This design was run with a modified .lib file in place of the original IHP SG13G2 PDK's. Gate delays, capacitances and power were changed (see the excerpt below), so these are not the results of the original IHP SG13G2. The PDK's .lef, .gds and wire RC files are unchanged.

## src/rtl/wave_pwm_dac.sv

```systemverilog
// Converts each WIDTH-bit sample into one 2^WIDTH-tick PWM period for an RC-filtered DAC pin.
// Latency: an accepted sample drives pwm_out from the period after the next frame boundary; pwm_out lags cnt by 1 clk.
// Backpressure: one-entry buffer, sample_ready = ~pend_full; WAVE_PWM_SIGNED_IN_EN selects two's-complement input.
module wave_pwm_dac #(
  parameter int WIDTH    = 8,
  parameter int PRESCALE = 1
) (
  input  logic             clk,
  input  logic             rst,
  input  logic [WIDTH-1:0] sample_in,
  input  logic             sample_valid,
  output logic             sample_ready,
  output logic             pwm_out,
  output logic             frame_tick,
  output logic             underrun,
  output logic [7:0]       underrun_cnt
);

  localparam int               PW       = (PRESCALE > 1) ? $clog2(PRESCALE) : 1;
  localparam logic [PW-1:0]    PRE_LAST = PW'(PRESCALE - 1);
  localparam logic [WIDTH-1:0] CNT_LAST = {WIDTH{1'b1}};

  logic [PW-1:0]    pre_cnt_q, pre_cnt_d;
  logic [WIDTH-1:0] cnt_q, cnt_d;
  logic [WIDTH-1:0] duty_q, duty_d;
  logic [WIDTH-1:0] pend_q, pend_d;
  logic             pend_full_q, pend_full_d;
  logic             pwm_out_q, pwm_out_d;
  logic             frame_tick_q, frame_tick_d;
  logic             underrun_q, underrun_d;
  logic [7:0]       underrun_cnt_q, underrun_cnt_d;

  logic             tick;
  logic             boundary;
  logic             accept;
  logic [WIDTH-1:0] sample_conv;

  // Signed input is stored as offset binary so the PWM compare stays unsigned
`ifdef WAVE_PWM_SIGNED_IN_EN
  assign sample_conv = {~sample_in[WIDTH-1], sample_in[WIDTH-2:0]};
`else
  assign sample_conv = sample_in;
`endif

  assign tick         = (pre_cnt_q == PRE_LAST);
  assign boundary     = tick && (cnt_q == CNT_LAST);
  assign sample_ready = ~pend_full_q;
  assign accept       = sample_valid && ~pend_full_q;

  // Next-state: prescaler, period counter, holding buffer, duty reload and underrun accounting
  always_comb begin
    pre_cnt_d      = tick ? '0 : pre_cnt_q + 1'b1;
    cnt_d          = tick ? cnt_q + 1'b1 : cnt_q;
    duty_d         = duty_q;
    pend_d         = pend_q;
    pend_full_d    = pend_full_q;
    underrun_d     = underrun_q;
    underrun_cnt_d = underrun_cnt_q;
    pwm_out_d      = (cnt_q < duty_q);
    frame_tick_d   = boundary;

    // Accept can only happen while the buffer is empty, so it never collides with a reload
    if (accept) begin
      pend_d      = sample_conv;
      pend_full_d = 1'b1;
    end

    // duty changes only at the period boundary so no partial pulse is ever emitted
    if (boundary) begin
      if (pend_full_q) begin
        duty_d      = pend_q;
        pend_full_d = 1'b0;
      end else begin
        underrun_d = 1'b1;
        if (underrun_cnt_q != 8'hFF) begin
          underrun_cnt_d = underrun_cnt_q + 8'd1;
        end
      end
    end
  end

  // State registers with asynchronous active-low clear
  always_ff @(posedge clk or negedge rst) begin
    if (!rst) begin
      pre_cnt_q      <= '0;
      cnt_q          <= '0;
      duty_q         <= '0;
      pend_q         <= '0;
      pend_full_q    <= 1'b0;
      pwm_out_q      <= 1'b0;
      frame_tick_q   <= 1'b0;
      underrun_q     <= 1'b0;
      underrun_cnt_q <= 8'd0;
    end else begin
      pre_cnt_q      <= pre_cnt_d;
      cnt_q          <= cnt_d;
      duty_q         <= duty_d;
      pend_q         <= pend_d;
      pend_full_q    <= pend_full_d;
      pwm_out_q      <= pwm_out_d;
      frame_tick_q   <= frame_tick_d;
      underrun_q     <= underrun_d;
      underrun_cnt_q <= underrun_cnt_d;
    end
  end

  assign pwm_out      = pwm_out_q;
  assign frame_tick   = frame_tick_q;
  assign underrun     = underrun_q;
  assign underrun_cnt = underrun_cnt_q;

endmodule

```

## config.mk

```make
export PLATFORM = ihp-sg13g2
export DESIGN_NAME = wave_pwm_dac
export DESIGN_NICKNAME = d
export VERILOG_FILES = /design/src/rtl/wave_pwm_dac.sv
export SDC_FILE = /design/constraint.sdc
export NUM_CORES = 1
export LEC_CHECK = 0
export BUFFER_PORTS_ARGS = -buffer_cell sg13g2_buf_2
export CORE_ASPECT_RATIO = 0.75
export CORE_UTILIZATION = 30
export CTS_BUF_LIST = sg13g2_buf_4 sg13g2_buf_8
export CTS_CLUSTER_DIAMETER = 40
export DETAILED_ROUTE_END_ITERATION = 10
export LIB_FILES = /design/modified/sg13g2_stdcell_typ_1p20V_25C.lib
export SYNTH_ARGS = -nofsm -noshare
export SYNTH_HDL_FRONTEND = slang
export SYNTH_SLANG_ARGS = --single-unit
```

## constraint.sdc

```tcl
create_clock -name clk -period 2.8 [get_ports clk]
set_clock_uncertainty 0.15 [all_clocks]
set_input_delay 0.28 -clock clk [delete_from_list [all_inputs] [get_ports clk]]
set_output_delay 0.28 -clock clk [all_outputs]
set_load 0.02 [all_outputs]
```

## ihp-sg13g2_excerpts/config.mk

```make
# Excerpt of ihp-sg13g2/config.mk
# The design's config.mk overrides what is set with ?=.
export DONT_USE_CELLS += \
sg13g2_lgcp_1 \
sg13g2_sighold \
sg13g2_slgcp_1 \
sg13g2_dfrbp_2
export IO_PLACER_V ?= Metal2
export IO_PLACER_H ?= Metal3
export MIN_ROUTING_LAYER    ?= Metal2
export MAX_ROUTING_LAYER    ?= Metal5
```

## ihp-sg13g2_excerpts/tech.lef

```lef
# Excerpt of ihp-sg13g2/lef/sg13g2_tech.lef
LAYER Metal2
  TYPE ROUTING ;
  DIRECTION VERTICAL ;
  PITCH 0.48 ;
  WIDTH 0.20 ;
END Metal2
LAYER Metal3
  TYPE ROUTING ;
  DIRECTION HORIZONTAL ;
  PITCH 0.42 ;
  WIDTH 0.20 ;
END Metal3
LAYER Metal4
  TYPE ROUTING ;
  DIRECTION VERTICAL ;
  PITCH 0.48 ;
  WIDTH 0.20 ;
END Metal4
LAYER Metal5
  TYPE ROUTING ;
  DIRECTION HORIZONTAL ;
  PITCH 0.42 ;
  WIDTH 0.20 ;
END Metal5
# Excerpt of ihp-sg13g2/lef/sg13g2_stdcell.lef
SITE CoreSite
  CLASS CORE ;
  SIZE 0.48 BY 3.78 ;
END CoreSite
```

## ihp-sg13g2_excerpts/setRC.tcl

```tcl
# Excerpt of ihp-sg13g2/setRC.tcl
# Resistance in kohm and capacitance in pF, per um of wire. Final timing uses extracted values instead.
set_layer_rc -layer Metal2 -resistance 2.53519E-03 -capacitance 1.69121E-04
set_layer_rc -layer Metal3 -resistance 1.54329E-03 -capacitance 1.82832E-04
set_layer_rc -layer Metal4 -resistance 6.31424E-04 -capacitance 1.66454E-04
set_layer_rc -layer Metal5 -resistance 6.84051E-04 -capacitance 8.57431E-05
set_wire_rc -signal -resistance 2.07259E-03 -capacitance 1.73072E-04
set_wire_rc -clock -resistance 2.48603E-03 -capacitance 1.44812E-04
```

## ihp-sg13g2_excerpts/modified/cells.lib

```liberty
/* modified .lib: these are not the original PDK's values */
/* Excerpt of the modified library that the flow read. Cells: for some kinds of gate, the type with
   the most instances after synthesis of the first run. It also covers part of the worst setup path
   after synthesis of the first run. Some of that path's arcs have their delay table, with only the
   index points near the path's slews and loads. Of an arc's conditions, only those that set its
   delay on the path are kept. The other tables are samples, cut to their first index points. Other
   cells, attributes and tables are omitted. */
/* /design/modified/sg13g2_stdcell_typ_1p20V_25C.lib (modified) */
library (sg13g2_stdcell_typ_1p20V_25C) {
  delay_model : table_lookup;
  capacitive_load_unit (1,pf);
  leakage_power_unit : "1pW";
  time_unit : "1ns";
  voltage_unit : "1V";
  nom_voltage : 1.2;
  power_lut_template (POWER_7x7ds1) {
    variable_1 : input_transition_time;
    variable_2 : total_output_net_capacitance;
  }
  lu_table_template (TIMING_DELAY_7x7ds1) {
    variable_1 : input_net_transition;
    variable_2 : total_output_net_capacitance;
  }
  power_lut_template (passive_POWER_7x1ds1) {
    variable_1 : input_transition_time;
  }
  cell (sg13g2_a21oi_1) {
    area : 9.072;
    cell_leakage_power : 179.729;
    pin (Y) {
      direction : "output";
      function : "!((A1*A2)+B1)";
      timing () {
        related_pin : "A1";
        timing_sense : negative_unate;
        timing_type : combinational;
        cell_rise (TIMING_DELAY_7x7ds1) {
          index_1 ("0.0186, 0.0966");
          index_2 ("0.001, 0.0234");
          values ( \
            "0.0445647, 0.169768", \
            "0.0690154, 0.200604" \
          );
        }
      }
    }
    pin (A1) {
      direction : "input";
      capacitance : 0.00400851;
    }
    pin (A2) {
      direction : "input";
      capacitance : 0.00405582;
    }
    pin (B1) {
      direction : "input";
      capacitance : 0.00382813;
    }
  }
  cell (sg13g2_and4_1) {
    area : 14.5152;
    cell_leakage_power : 256.726;
    pin (X) {
      direction : "output";
      function : "(A*B*C*D)";
      timing () {
        related_pin : "B";
        timing_sense : positive_unate;
        timing_type : combinational;
        cell_rise (TIMING_DELAY_7x7ds1) {
          index_1 ("0.0186, 0.0966");
          index_2 ("0.001, 0.0234, 0.039");
          values ( \
            "0.0791015, 0.130694, 0.158573", \
            "0.0973685, 0.149138, 0.177309" \
          );
        }
      }
    }
    pin (A) {
      direction : "input";
      capacitance : 0.00251196;
    }
    pin (B) {
      direction : "input";
      capacitance : 0.00264554;
    }
    pin (C) {
      direction : "input";
      capacitance : 0.00264066;
    }
    pin (D) {
      direction : "input";
      capacitance : 0.0026491;
    }
  }
  cell (sg13g2_buf_8) {
    area : 23.5872;
    cell_leakage_power : 1115.23;
    pin (X) {
      direction : "output";
      function : "A";
      timing () {
        related_pin : "A";
        timing_sense : positive_unate;
        timing_type : combinational;
        cell_rise (TIMING_DELAY_7x7ds1) {
          index_1 ("0.0186, 0.0966");
          index_2 ("0.001, 0.1872, 0.312");
          values ( \
            "0.0351984, 0.0810879, 0.108724", \
            "0.0590175, 0.105648, 0.13319" \
          );
        }
      }
    }
    pin (A) {
      direction : "input";
      capacitance : 0.0107072;
    }
  }
  cell (sg13g2_dfrbpq_1) {
    area : 48.9888;
    cell_leakage_power : 1051.66;
    pin (Q) {
      direction : "output";
      function : "IQ";
      timing () {
        related_pin : "CLK";
        timing_sense : non_unate;
        timing_type : rising_edge;
        cell_rise (TIMING_DELAY_7x7ds1) {
          index_1 ("0.0186, 0.0966");
          index_2 ("0.001, 0.0234");
          values ( \
            "0.0844085, 0.11964", \
            "0.104697, 0.140239" \
          );
        }
      }
    }
    pin (CLK) {
      direction : "input";
      capacitance : 0.00252041;
      internal_power () {
        rise_power (passive_POWER_7x1ds1) {
          index_1 ("0.0186, 0.0966, 0.174");
          values ( \
            "0.0154655, 0.0149247, 0.0149617" \
          );
        }
      }
    }
    pin (D) {
      direction : "input";
      capacitance : 0.00129185;
    }
    pin (RESET_B) {
      direction : "input";
      capacitance : 0.00462886;
    }
    ff (IQ,IQN) {
      clear : "RESET_B'";
      clocked_on : "CLK";
      next_state : "D";
    }
  }
  cell (sg13g2_inv_1) {
    area : 5.4432;
    cell_leakage_power : 123.486;
    pin (Y) {
      direction : "output";
      function : "!(A)";
      timing () {
        related_pin : "A";
        timing_sense : negative_unate;
        timing_type : combinational;
        cell_rise (TIMING_DELAY_7x7ds1) {
          index_1 ("0.0186, 0.0966");
          index_2 ("0.001, 0.0234, 0.039");
          values ( \
            "0.0152179, 0.0628237, 0.0948214", \
            "0.0294767, 0.0942605, 0.127533" \
          );
        }
      }
    }
    pin (A) {
      direction : "input";
      capacitance : 0.00246601;
    }
  }
  cell (sg13g2_mux2_1) {
    area : 18.144;
    cell_leakage_power : 504.995;
    pin (X) {
      direction : "output";
      function : "(!S*A0)+(S*A1)";
      timing () {
        related_pin : "A0";
        timing_sense : positive_unate;
        timing_type : combinational;
        cell_rise (TIMING_DELAY_7x7ds1) {
          index_1 ("0.0186, 0.0966, 0.174");
          index_2 ("0.001, 0.0234");
          values ( \
            "0.0730967, 0.138437", \
            "0.105955, 0.171603", \
            "0.128315, 0.194789" \
          );
        }
      }
      internal_power () {
        related_pin : "S";
        rise_power (POWER_7x7ds1) {
          index_1 ("0.0186, 0.0966, 0.174");
          index_2 ("0.001, 0.0234");
          values ( \
            "0.0178812, 0.018631", \
            "0.0177013, 0.0184131", \
            "0.0176398, 0.0182121" \
          );
        }
      }
    }
    pin (A0) {
      direction : "input";
      capacitance : 0.00336447;
    }
    pin (A1) {
      direction : "input";
      capacitance : 0.00349038;
    }
    pin (S) {
      direction : "input";
      capacitance : 0.00611088;
    }
  }
  cell (sg13g2_nand2b_1) {
    area : 9.072;
    cell_leakage_power : 204.503;
    pin (Y) {
      direction : "output";
      function : "!(!A_N*B)";
    }
    pin (A_N) {
      direction : "input";
      capacitance : 0.00280272;
    }
    pin (B) {
      direction : "input";
      capacitance : 0.00378171;
    }
  }
  cell (sg13g2_nand4_1) {
    area : 10.8864;
    pin (Y) {
      direction : "output";
      function : "!(A*B*C*D)";
      timing () {
        related_pin : "D";
        timing_sense : negative_unate;
        timing_type : combinational;
        cell_fall (TIMING_DELAY_7x7ds1) {
          index_1 ("0.0186, 0.0966, 0.174");
          index_2 ("0.001, 0.0234, 0.039");
          values ( \
            "0.0763198, 0.240019, 0.352764", \
            "0.10009, 0.266786, 0.379863", \
            "0.11638, 0.288361, 0.401933" \
          );
        }
      }
    }
    pin (A) {
      direction : "input";
      capacitance : 0.00358879;
    }
    pin (B) {
      direction : "input";
      capacitance : 0.00376292;
    }
    pin (C) {
      direction : "input";
      capacitance : 0.00378634;
    }
    pin (D) {
      direction : "input";
      capacitance : 0.00374917;
    }
  }
  cell (sg13g2_nor2b_1) {
    area : 9.072;
    cell_leakage_power : 270.937;
    pin (Y) {
      direction : "output";
      function : "!(A+!B_N)";
    }
    pin (A) {
      direction : "input";
      capacitance : 0.00257266;
    }
    pin (B_N) {
      direction : "input";
      capacitance : 0.00199402;
    }
  }
  cell (sg13g2_nor4_2) {
    area : 21.7728;
    pin (Y) {
      direction : "output";
      function : "!(A+B+C+D)";
      timing () {
        related_pin : "C";
        timing_sense : negative_unate;
        timing_type : combinational;
        cell_rise (TIMING_DELAY_7x7ds1) {
          index_1 ("0.0186, 0.0966, 0.174, 0.3294");
          index_2 ("0.001, 0.0468, 0.078");
          values ( \
            "0.0503193, 0.201578, 0.303021", \
            "0.0633408, 0.215946, 0.317696", \
            "0.072094, 0.229304, 0.331186", \
            "0.0846488, 0.256372, 0.35921" \
          );
        }
      }
    }
    pin (A) {
      direction : "input";
      capacitance : 0.00506781;
    }
    pin (B) {
      direction : "input";
      capacitance : 0.0050311;
    }
    pin (C) {
      direction : "input";
      capacitance : 0.00499141;
    }
    pin (D) {
      direction : "input";
      capacitance : 0.00486989;
    }
  }
  cell (sg13g2_o21ai_1) {
    area : 9.072;
    cell_leakage_power : 157.034;
    pin (Y) {
      direction : "output";
      function : "!((A1+A2)*B1)";
      timing () {
        related_pin : "A1";
        timing_sense : negative_unate;
        timing_type : combinational;
        cell_rise (TIMING_DELAY_7x7ds1) {
          index_1 ("0.0186, 0.0966");
          index_2 ("0.001, 0.0234, 0.039");
          values ( \
            "0.0461206, 0.154303, 0.228379", \
            "0.0657903, 0.176662, 0.250934" \
          );
        }
      }
    }
    pin (A1) {
      direction : "input";
      capacitance : 0.00404586;
    }
    pin (A2) {
      direction : "input";
      capacitance : 0.00400872;
    }
    pin (B1) {
      direction : "input";
      capacitance : 0.00385156;
    }
  }
  cell (sg13g2_or3_1) {
    area : 12.7008;
    cell_leakage_power : 248.723;
    pin (X) {
      direction : "output";
      function : "(A+B+C)";
      timing () {
        related_pin : "A";
        timing_sense : positive_unate;
        timing_type : combinational;
        cell_rise (TIMING_DELAY_7x7ds1) {
          index_1 ("0.0186, 0.0966");
          index_2 ("0.001, 0.0234");
          values ( \
            "0.0374427, 0.0766743", \
            "0.0611564, 0.100617" \
          );
        }
      }
    }
    pin (A) {
      direction : "input";
      capacitance : 0.00308713;
    }
    pin (B) {
      direction : "input";
      capacitance : 0.00300788;
    }
    pin (C) {
      direction : "input";
      capacitance : 0.00285967;
    }
  }
  cell (sg13g2_xnor2_1) {
    area : 14.5152;
    cell_leakage_power : 395.377;
    pin (Y) {
      direction : "output";
      function : "!(A^B)";
      timing () {
        related_pin : "B";
        timing_sense : positive_unate;
        timing_type : combinational;
        when : "A";
        cell_fall (TIMING_DELAY_7x7ds1) {
          index_1 ("0.0966, 0.174");
          index_2 ("0.001, 0.0234");
          values ( \
            "0.0665331, 0.126477", \
            "0.0798387, 0.140524" \
          );
        }
      }
      internal_power () {
        related_pin : "B";
        rise_power (POWER_7x7ds1) {
          index_1 ("0.0186, 0.0966, 0.174");
          index_2 ("0.001, 0.0234, 0.039");
          values ( \
            "0.0114547, 0.0114071, 0.0111472", \
            "0.0109692, 0.0111962, 0.011141", \
            "0.0109772, 0.0112162, 0.0111371" \
          );
        }
      }
    }
    pin (A) {
      direction : "input";
      capacitance : 0.00663371;
    }
    pin (B) {
      direction : "input";
      capacitance : 0.00600421;
    }
  }
}
```

Results with the modified .lib:
[Use of the excerpt's cells after synthesis of the first run]
Cells by type
  dfrbpq_1: count 36, total area 1763.6 µm²
  mux2_1: count 17, total area 308.4 µm²
  xnor2_1: count 10, total area 145.2 µm²
  inv_1: count 8, total area 43.5 µm²
  nand2b_1: count 7, total area 63.5 µm²
  nor2b_1: count 6, total area 54.4 µm²
  nand4_1: count 3, total area 32.7 µm²
  a21oi_1: count 3, total area 27.2 µm²
  o21ai_1: count 3, total area 27.2 µm²
  and4_1: count 2, total area 29.0 µm²
  buf_8: count 1, total area 23.6 µm²
  nor4_2: count 1, total area 21.8 µm²
  or3_1: count 1, total area 12.7 µm²
  other types (11): count 26, total area 254.0 µm²
  total: count 124, total area 2806.9 µm²

[Slew, load and delay along the worst setup path after synthesis of the first run]
Ideal clock, no wire load.
Start of the path
  path kind: reg-to-reg
  launch clock arrival: 0.0000 ns
Arcs
  dfrbpq_1: arc CLK -> Q, edges rise -> rise, input slew 0.0000 ns, output load 0.0232 pF, cell delay 0.1144 ns, arrival at the output 0.1144 ns
  and4_1: arc B -> X, edges rise -> rise, input slew 0.0552 ns, output load 0.0109 pF, cell delay 0.1105 ns, arrival at the output 0.2248 ns
  buf_8: arc A -> X, edges rise -> rise, input slew 0.0428 ns, output load 0.0205 pF, cell delay 0.0474 ns, arrival at the output 0.2723 ns
  nand4_1: arc D -> Y, edges rise -> fall, input slew 0.0157 ns, output load 0.0134 pF, cell delay 0.1664 ns, arrival at the output 0.4386 ns
  nor4_2: arc C -> Y, edges fall -> rise, input slew 0.1688 ns, output load 0.0256 pF, cell delay 0.1556 ns, arrival at the output 0.5942 ns
  nand4_1: arc D -> Y, edges rise -> fall, input slew 0.1535 ns, output load 0.0060 pF, cell delay 0.1500 ns, arrival at the output 0.7442 ns
  xnor2_1: arc B -> Y, edges fall -> fall, input slew 0.1020 ns, output load 0.0013 pF, cell delay 0.0683 ns, arrival at the output 0.8125 ns
At the end point
  arrival time: 0.8125 ns
  data required time: 2.5861 ns
  slack: 1.7736 ns

Results with the modified .lib:
==> results_dict.tcl, run 1 <==
set metrics [dict create \
    core-area_sq_um 8840 \
    crit_path_start_kind "flop" \
    clk-insertion-delay-late_ps 130 \
    regToRegSetupSlack_ps 1690 \
    setup_slack_ps 1690 \
    fin_area_sq_um 3160 \
    drtPass1Iterations 4 \
    tritoncts.num_buffers 9 \
    ys_warn_count 1 \
    cts_tree "done" \
    stdcell_count 162 \
    synthFlopType "dfrbpq_1" \
    grt_max_degree 9 \
    io_buffer_count 22 \
    cts_resized 0 \
    routabilityCongestion 0.470 \
    holdPathStages 1 \
    die_area_sq_um 17400 \
    yosys.area.top_type "dfrbpq_1" \
    placed_cells 149 \
    hold_path_startpoint "underrun_cnt[5]" \
    synth_most_common_cell "dfrbpq_1" \
    status "completed" \
    dp_hpwl_mm 2.91 \
    crit_family "simple AND/OR/NAND/NOR gates" \
    r2r_end "underrun_cnt[5]" \
    synth_top_area_share_pct 62.8 \
    hp-class "reg2reg" \
    netlist_top_cells_area "dfrbpq_1, mux2_1, xnor2_1" \
    pre_cts_ws_ps 1690 \
    syn_nets 135 \
    ys_types 24 \
    nets 171 \
    post-route-drc-count 0 \
    finalSetupTns_ps 0 \
    period_share_pct 39.7 \
    max_slew.worst_pin.slew_ps 280 \
    reg2reg_from "cnt_q[1]" \
    synth_seq_area_share_pct 62.8 \
    multi_input_area_sq_um 969 \
    maxCapViolCount 0 \
    crit_fanout 6 \
    syn_to_final_growth_pct 12.7 \
    drv_slew 0 \
    fp-row-count 21 \
    slowest_stage "nand4_1" \
    arrival_ps 1030 \
    power.total_uw 1350 \
    grt_pass1_wl_mm 6.22 \
    initial_core_util_pct 31.8 \
    hold_violations 0 \
    antenna_found_initial 0 \
    clk_pin_slew_ps 20 \
    drv_fanout 0 \
    p_leak_uw 0.523 \
    cts_setup_buffers 0 \
    grt_pass1_vias 1007 \
    diodes 0 \
    rsz0062_at_grt "no" \
    track_usage_pct 3.34 \
    ys_ff_latch 36 \
    place_area_sq_um 3010 \
    worstSetupPathType "reg2reg" \
    clock.fmax_mhz 901 \
    path_buf_inv 0 \
    powerDensity_nw_per_um2 426 \
    max_slew_margin_pct 88.8 \
    finalCriticalPeriod_ps 1110 \
    end_kind "flop" \
    netlist_area_sq_um 2810 \
    hold_buffers 0 \
    grt_overflow_total 0 \
    synthTopCellsByCount "dfrbpq_1, mux2_1, xnor2_1, inv_1" \
    worstPathCellList "and4_1 > nand4_1 > nor4_2 > nand4_1 > xnor2_1" \
    die_x_um 147 \
    irDropWorstVdd_mv 3.86 \
    crit_top_cell "nand4_1" \
    fill_cells 554 \
    drt_wl_total_mm 3.83 \
    nWellTaps 0 \
    root_buffer "buf_4" \
    setup_viol 0 \
    clock-sinks 36 \
    syn_avg_cell_area_sq_um 22.6 \
    drive_gt1_share_pct 20.4 \
    clock_path_buffers 2 \
    register_area_sq_um 1760 \
    vias 927 \
    die-height_um 119 \
    cp_slowest_stage_delay_ps 200 \
    drt-initial-drc-count 20 \
    synth_cells 124 \
    critical_path_required_ps 2720 \
    drt.antenna.violating_nets 0 \
    min_to "underrun_cnt[5]" \
    cts_max_level 3 \
    vias_per_cell 5.72 \
    ff2ff_path_depth 5 \
    avgRoutedWirePerCell_um 23.7 \
    ios 23 \
]
==> sequential cells by signal (all words and copies together) (netlist names) <==
register,count
duty_q,8
pend_q,8
pend_full_q,1
cnt_q,8
frame_tick,1
underrun_cnt,8
underrun,1
pwm_out,1
==> power by group <==
part           total [uW]  internal, uW  switching (uW)
sequential            993           988            5.06
clock                 327           212             115
combinational        28.7          20.5            8.13
==> worst reg2reg max path, stage delays in order, from the launching register on <==
cell and delay, ps:
dfrbpq_1 130, and4_1 150, nand4_1 200, nor4_2 180, nand4_1 160, xnor2_1 70
==> cell usage in the layout (no fill, tap or decap), drive strengths merged, types with 3 or more instances in the layout <==
master / count
dfrbpq: 36
buf: 36
mux2: 17
inv: 12
xnor2: 10
nand2: 8
nand2b: 7
nor2b: 6
nand3: 4
nand4: 3
xor2: 3
a21oi: 3
o21ai: 3
nor3: 3
==> how the worst max path moves through the flow <==
stage / cells after the start / start / to / slack [ps]
2_1_floorplan: 6 / cnt_q[1] / underrun_cnt[5] / 1770
3_3_place_gp: 5 / cnt_q[1] / underrun_cnt[5] / 1720
3_5_place_dp: 5 / cnt_q[1] / underrun_cnt[5] / 1690
4_1_cts: 5 / cnt_q[1] / underrun_cnt[5] / 1670
5_1_grt: 5 / cnt_q[1] / underrun_cnt[5] / 1590
6_report: 5 / cnt_q[1] / underrun_cnt[5] / 1690
==> layout make-up <==
class,instances,area share [%]
Sequential cell,36,55.7
Clock inverter,4,0.688
Clock buffer,9,4.13
Timing Repair Buffer,27,7.45
Inverter,8,1.38
Multi-Input combinational cell,78,30.6
==> kinds of logic (layout without fill, tap and decap cells) <==
logic type / Yosys count / in the layout / synth area share (%)
simple gates: 39 / 39 / 13.4
mux: 17 / 17 / 11.0
xor+xnor: 13 / 13 / 6.72
flops: 36 / 36 / 62.8
buf+inv: 10 / 48 / 2.65
compound gates: 9 / 9 / 3.43
==> metrics by stage <==
step	util (%)	hold slack, ps
after global placement	34.1	6.37
after detailed placement	34.1	6.39
after CTS	35.8	12.3
after floorplan	-	-0.896
after global routing	35.8	22.6
final	35.8	8.92
==> per-layer routing <==
metal	vias to the layer above	track usage, %	wire length, um
Metal1	526	-	-
Metal2	395	7.55	1930
Metal3	6	6.00	1890
Metal4	0	0	18
Metal5	-	0	0
Note: power is estimated with default switching activity, not from simulation.
==> inputs of run 2 (changes only) <==
==> constraint.sdc (replaced) <==
create_clock -name clk -period 1.1 [get_ports clk]
set_clock_uncertainty 0.15 [all_clocks]
set_input_delay 0.11 -clock clk [delete_from_list [all_inputs] [get_ports clk]]
set_output_delay 0.11 -clock clk [all_outputs]
set_load 0.02 [all_outputs]
Results with the modified .lib:
==> results_dict.tcl, run 2 (synthesized netlist as in run 1, its figures left out) <==
set metrics [dict create \
    status "completed" \
    multi_input_area_sq_um 969 \
    arrival_ps 910 \
    netSwitchingFraction_pct 9.76 \
    maxCapViolCount 0 \
    drtPass1Iterations 4 \
    die-height_um 119 \
    die_x_um 147 \
    ios 23 \
    grt_max_degree 9 \
    worstPathCellList "and4_1 > buf_1 > and2_1 > nand2_1 > nor3_1 > mux2_1" \
    drt.antenna.violating_nets 0 \
    p_int_uw 3140 \
    final_util_pct 38.0 \
    grt_pass1_vias 1135 \
    dp_hpwl_mm 3.01 \
    cts_resized 0 \
    vias 976 \
    core-area_sq_um 8840 \
    syn_to_final_growth_pct 19.7 \
    finalSetupTns_ps 0 \
    hold_buffers 10 \
    layout_common_cells "dfrbpq_1, buf_2, mux2_1" \
    drt-initial-drc-count 23 \
    fin_area_sq_um 3360 \
    drive_gt1_share_pct 19.3 \
    routabilityCongestion 0.470 \
    avgRoutedWirePerCell_um 22.9 \
    clock-sinks 36 \
    slowest_stage "mux2_1" \
    vias_per_cell 5.55 \
    cts_max_level 3 \
    tritoncts.num_buffers 9 \
    p_switching_uw 340 \
    clock_path_buffers 2 \
    post-route-drc-count 0 \
    antenna_found_initial 0 \
    cts_tree "done" \
    clk_pin_slew_ps 30 \
    fill_cells 554 \
    pwr-share-clk_pct 24.3 \
    hold_violations 0 \
    die_area_sq_um 17400 \
    critical_path_required_ps 1020 \
    place_area_sq_um 3040 \
    diodes 0 \
    cp_slowest_stage_delay_ps 180 \
    io_buffer_count 22 \
    crit_fanout 6 \
    irDropWorstVdd_mv 5.09 \
    path_buf_inv 1 \
    powerDensity_nw_per_um2 1040 \
    track_usage_pct 3.58 \
    setup_viol 0 \
    crit_family "simple AND/OR/NAND/NOR gates" \
    finalCriticalPeriod_ps 981 \
    fp-row-count 21 \
    cts_setup_buffers 0 \
    initial_core_util_pct 31.8 \
    grt_overflow_total 0 \
    hp-class "reg2reg" \
    grt_pass1_wl_mm 6.83 \
    root_buffer "buf_4" \
    final_common_cell "dfrbpq_1" \
    drv_slew 0 \
    nWellTaps 0 \
    max_slew_margin_pct 89.4 \
    power.total_uw 3480 \
    seqPwrFrac_pct 72.6 \
    drv_fanout 0 \
    worstSetupPathType "reg2reg" \
    clk-insertion-delay-late_ps 140 \
    drt_wl_total_mm 4.02 \
    crit_path_start_kind "flop" \
    p_leak_uw 0.511 \
    max_slew.worst_pin.slew_ps 265 \
    p_comb_share_pct 3.2 \
    end_kind "flop" \
    clock.fmax_mhz 1020 \
    period_share_pct 89.2 \
    nets 185 \
    rsz0062_at_grt "no" \
    register_area_sq_um 1760 \
]
[run 2: final timing paths]
| path | start | to | slack (ps) | cells past startpoint |
|---|---|---|---|---|
| max | cnt_q[1] | underrun_cnt[6] | 120 | 6 |
| min | cnt_q[3] | cnt_q[3] | 10 | 1 |
| max reg2reg | cnt_q[1] | underrun_cnt[6] | 120 | 6 |
| min reg2reg | cnt_q[3] | cnt_q[3] | 10 | 1 |
| max in group asynchronous | rst | cnt_q[6] | 400 | 4 |
| min in group asynchronous | rst | underrun_cnt[5] | 180 | 2 |
[run 2: area by class of cell]
| type | count | area share [%] |
|---|---|---|
| clock inverters | 4 | 0.648 |
| clock buffers | 9 | 3.89 |
| flip-flops and latches | 36 | 52.5 |
| multi-input cells | 78 | 28.8 |
| inverters | 8 | 1.30 |
| repair buffers | 41 | 12.8 |
[run 2: power groups by stage]
stage          clock network, uW  registers (uW)  logic [uW]
2_1_floorplan                  0            2540        34.7
3_3_place_gp                   0            2540        74.1
6_report                     845            2530         110
5_1_grt                      920            2530         117
4_1_cts                      857            2530         111
3_5_place_dp                   0            2540        74.4
[run 2: per-stage QoR]
step | std cells | setup slack (ps) | hold WS (ps)
2_1_floorplan | 124 | 73.6 | -0.896
3_3_place_gp | 153 | 148 | 7.31
3_5_place_dp | 153 | 130 | 6.60
4_1_cts | 176 | 116 | 12.1
5_1_grt | 176 | 43.0 | 20.2
6_report | 176 | 119 | 11.3
[run 2: per-layer routing]
layer   vias up  GRT usage, %  wire (um)
Metal5        -             0          0
Metal3        6          6.20       1880
Metal2      418          8.38       2120
Metal1      552             -          -
Metal4        0             0         20
==> inputs of run 3 (changes only) <==
==> constraint.sdc (replaced) <==
create_clock -name clk -period 1.3 [get_ports clk]
set_clock_uncertainty 0.15 [all_clocks]
set_input_delay 0.13 -clock clk [delete_from_list [all_inputs] [get_ports clk]]
set_output_delay 0.13 -clock clk [all_outputs]
set_load 0.02 [all_outputs]
Results with the modified .lib:
==> results_dict.tcl, run 3 (synthesized netlist as in run 1, its figures left out) <==
set metrics [dict create \
    finalSetupTns_ps 0 \
    clk_pin_slew_ps 30 \
    maxCapViolCount 0 \
    grt_overflow_total 0 \
    p_leak_uw 0.512 \
    drive_gt1_share_pct 19.1 \
    ios 23 \
    avgRoutedWirePerCell_um 22.3 \
    fin_area_sq_um 3330 \
    die_x_um 147 \
    die_area_sq_um 17400 \
    clock-sinks 36 \
    worstPathCellList "and4_1 > nand4_1 > nor4_2 > nand4_1 > xnor2_1" \
    wl_metal2_mm 2.02 \
    wl_metal3_mm 1.84 \
    final_util_pct 37.7 \
    tritoncts.num_buffers 9 \
    cts_tree "done" \
    layout_common_cells "dfrbpq_1, buf_2, mux2_1" \
    seqPwrFrac_pct 73.0 \
    drt_wl_total_mm 3.87 \
    path_buf_inv 0 \
    vias 943 \
    clock.fmax_mhz 908 \
    nets 182 \
    finalCriticalPeriod_ps 1100 \
    register_area_sq_um 1760 \
    crit_top_cell "nand4_1" \
    power.total_uw 2930 \
    multi_input_area_sq_um 969 \
    wl_metal4_um 10 \
    root_buffer "buf_4" \
    cts_setup_buffers 0 \
    core-area_sq_um 8840 \
    max_slew.worst_pin.slew_ps 269 \
    end_kind "flop" \
    setup_viol 0 \
    clock_path_buffers 2 \
    crit_family "simple AND/OR/NAND/NOR gates" \
    fp-row-count 21 \
    netSwitchingFraction_pct 9.30 \
    hold_violations 0 \
    status "completed" \
    rsz0062_at_grt "no" \
    drv_slew 0 \
    irDropWorstVdd_mv 6.23 \
    dp_hpwl_mm 2.91 \
    crit_path_start_kind "flop" \
    powerDensity_nw_per_um2 879 \
    syn_to_final_growth_pct 18.8 \
    p_int_uw 2660 \
    vias_per_cell 5.45 \
    p_switching_uw 272 \
    max_slew_margin_pct 89.3 \
    drv_fanout 0 \
    diodes 0 \
    cts_max_level 3 \
    antenna_found_initial 0 \
    drt-initial-drc-count 13 \
    cp_slowest_stage_delay_ps 200 \
    die-height_um 119 \
    io_buffer_count 22 \
    clk-insertion-delay-late_ps 130 \
    arrival_ps 1030 \
    grt_pass1_vias 1067 \
    hold_ws_ps 9.28 \
    slowest_stage "nand4_1" \
    routabilityCongestion 0.470 \
    period_share_pct 84.7 \
    hold_buffers 10 \
    drt.antenna.violating_nets 0 \
    grt_pass1_wl_mm 6.35 \
    initial_core_util_pct 31.8 \
    track_usage_pct 3.40 \
    cts_resized 0 \
    worstSetupPathType "reg2reg" \
    fill_cells 552 \
    place_area_sq_um 3020 \
    p_comb_share_pct 3.2 \
    grt_max_degree 9 \
    pwr-share-clk_pct 23.9 \
    hp-class "reg2reg" \
    post-route-drc-count 0 \
    critical_path_required_ps 1220 \
    crit_fanout 6 \
    nWellTaps 0 \
    final_common_cell "dfrbpq_1" \
    drtPass1Iterations 3 \
]
run 3: final timing paths:
path / start / endpoint / slack, ps / depth (start not counted)
min: underrun_cnt[5] / underrun_cnt[5] / 9 / 1
min in group asynchronous: rst / cnt_q[7] / 180 / 2
min reg2reg: underrun_cnt[5] / underrun_cnt[5] / 9 / 1
max reg2reg: cnt_q[1] / underrun_cnt[5] / 200 / 5
max in group asynchronous: rst / duty_q[0] / 530 / 4
max: cnt_q[1] / underrun_cnt[5] / 200 / 5
run 3: power groups by stage:
| stage | clock network (uW) | logic (uW) | registers, uW |
|---|---|---|---|
| final | 699 | 93.4 | 2140 |
| after global routing | 768 | 99.0 | 2140 |
| after CTS | 713 | 94.0 | 2140 |
| after detailed placement | 0 | 63.3 | 2150 |
| after global placement | 0 | 62.6 | 2150 |
| after floorplan | 0 | 29.4 | 2150 |
run 3: final cells by class:
class / instances / area share (%)
clock buffers: 9 / 3.92
clock inverters: 4 / 0.653
inverters: 8 / 1.31
multi-input cells: 78 / 29.1
flip-flops and latches: 36 / 52.9
repair buffers: 38 / 12.2
run 3: stage by stage:
| step | std cells | setup slack, ps |
|---|---|---|
| after floorplan | 124 | 274 |
| after global placement | 150 | 216 |
| after detailed placement | 150 | 198 |
| after CTS | 173 | 196 |
| after global routing | 173 | 131 |
| final | 173 | 199 |
run 3: metal layers:
metal,global-route usage [%],part of all wire [%]
Metal2,8.06,52
Metal4,0,0.26
Metal5,0,0
Metal3,5.82,48
run 3: worst register-to-register path, stage by stage (launching register included):
cell	delay (ps)
dfrbpq_1	130
and4_1	150
nand4_1	200
nor4_2	180
nand4_1	160
xnor2_1	70
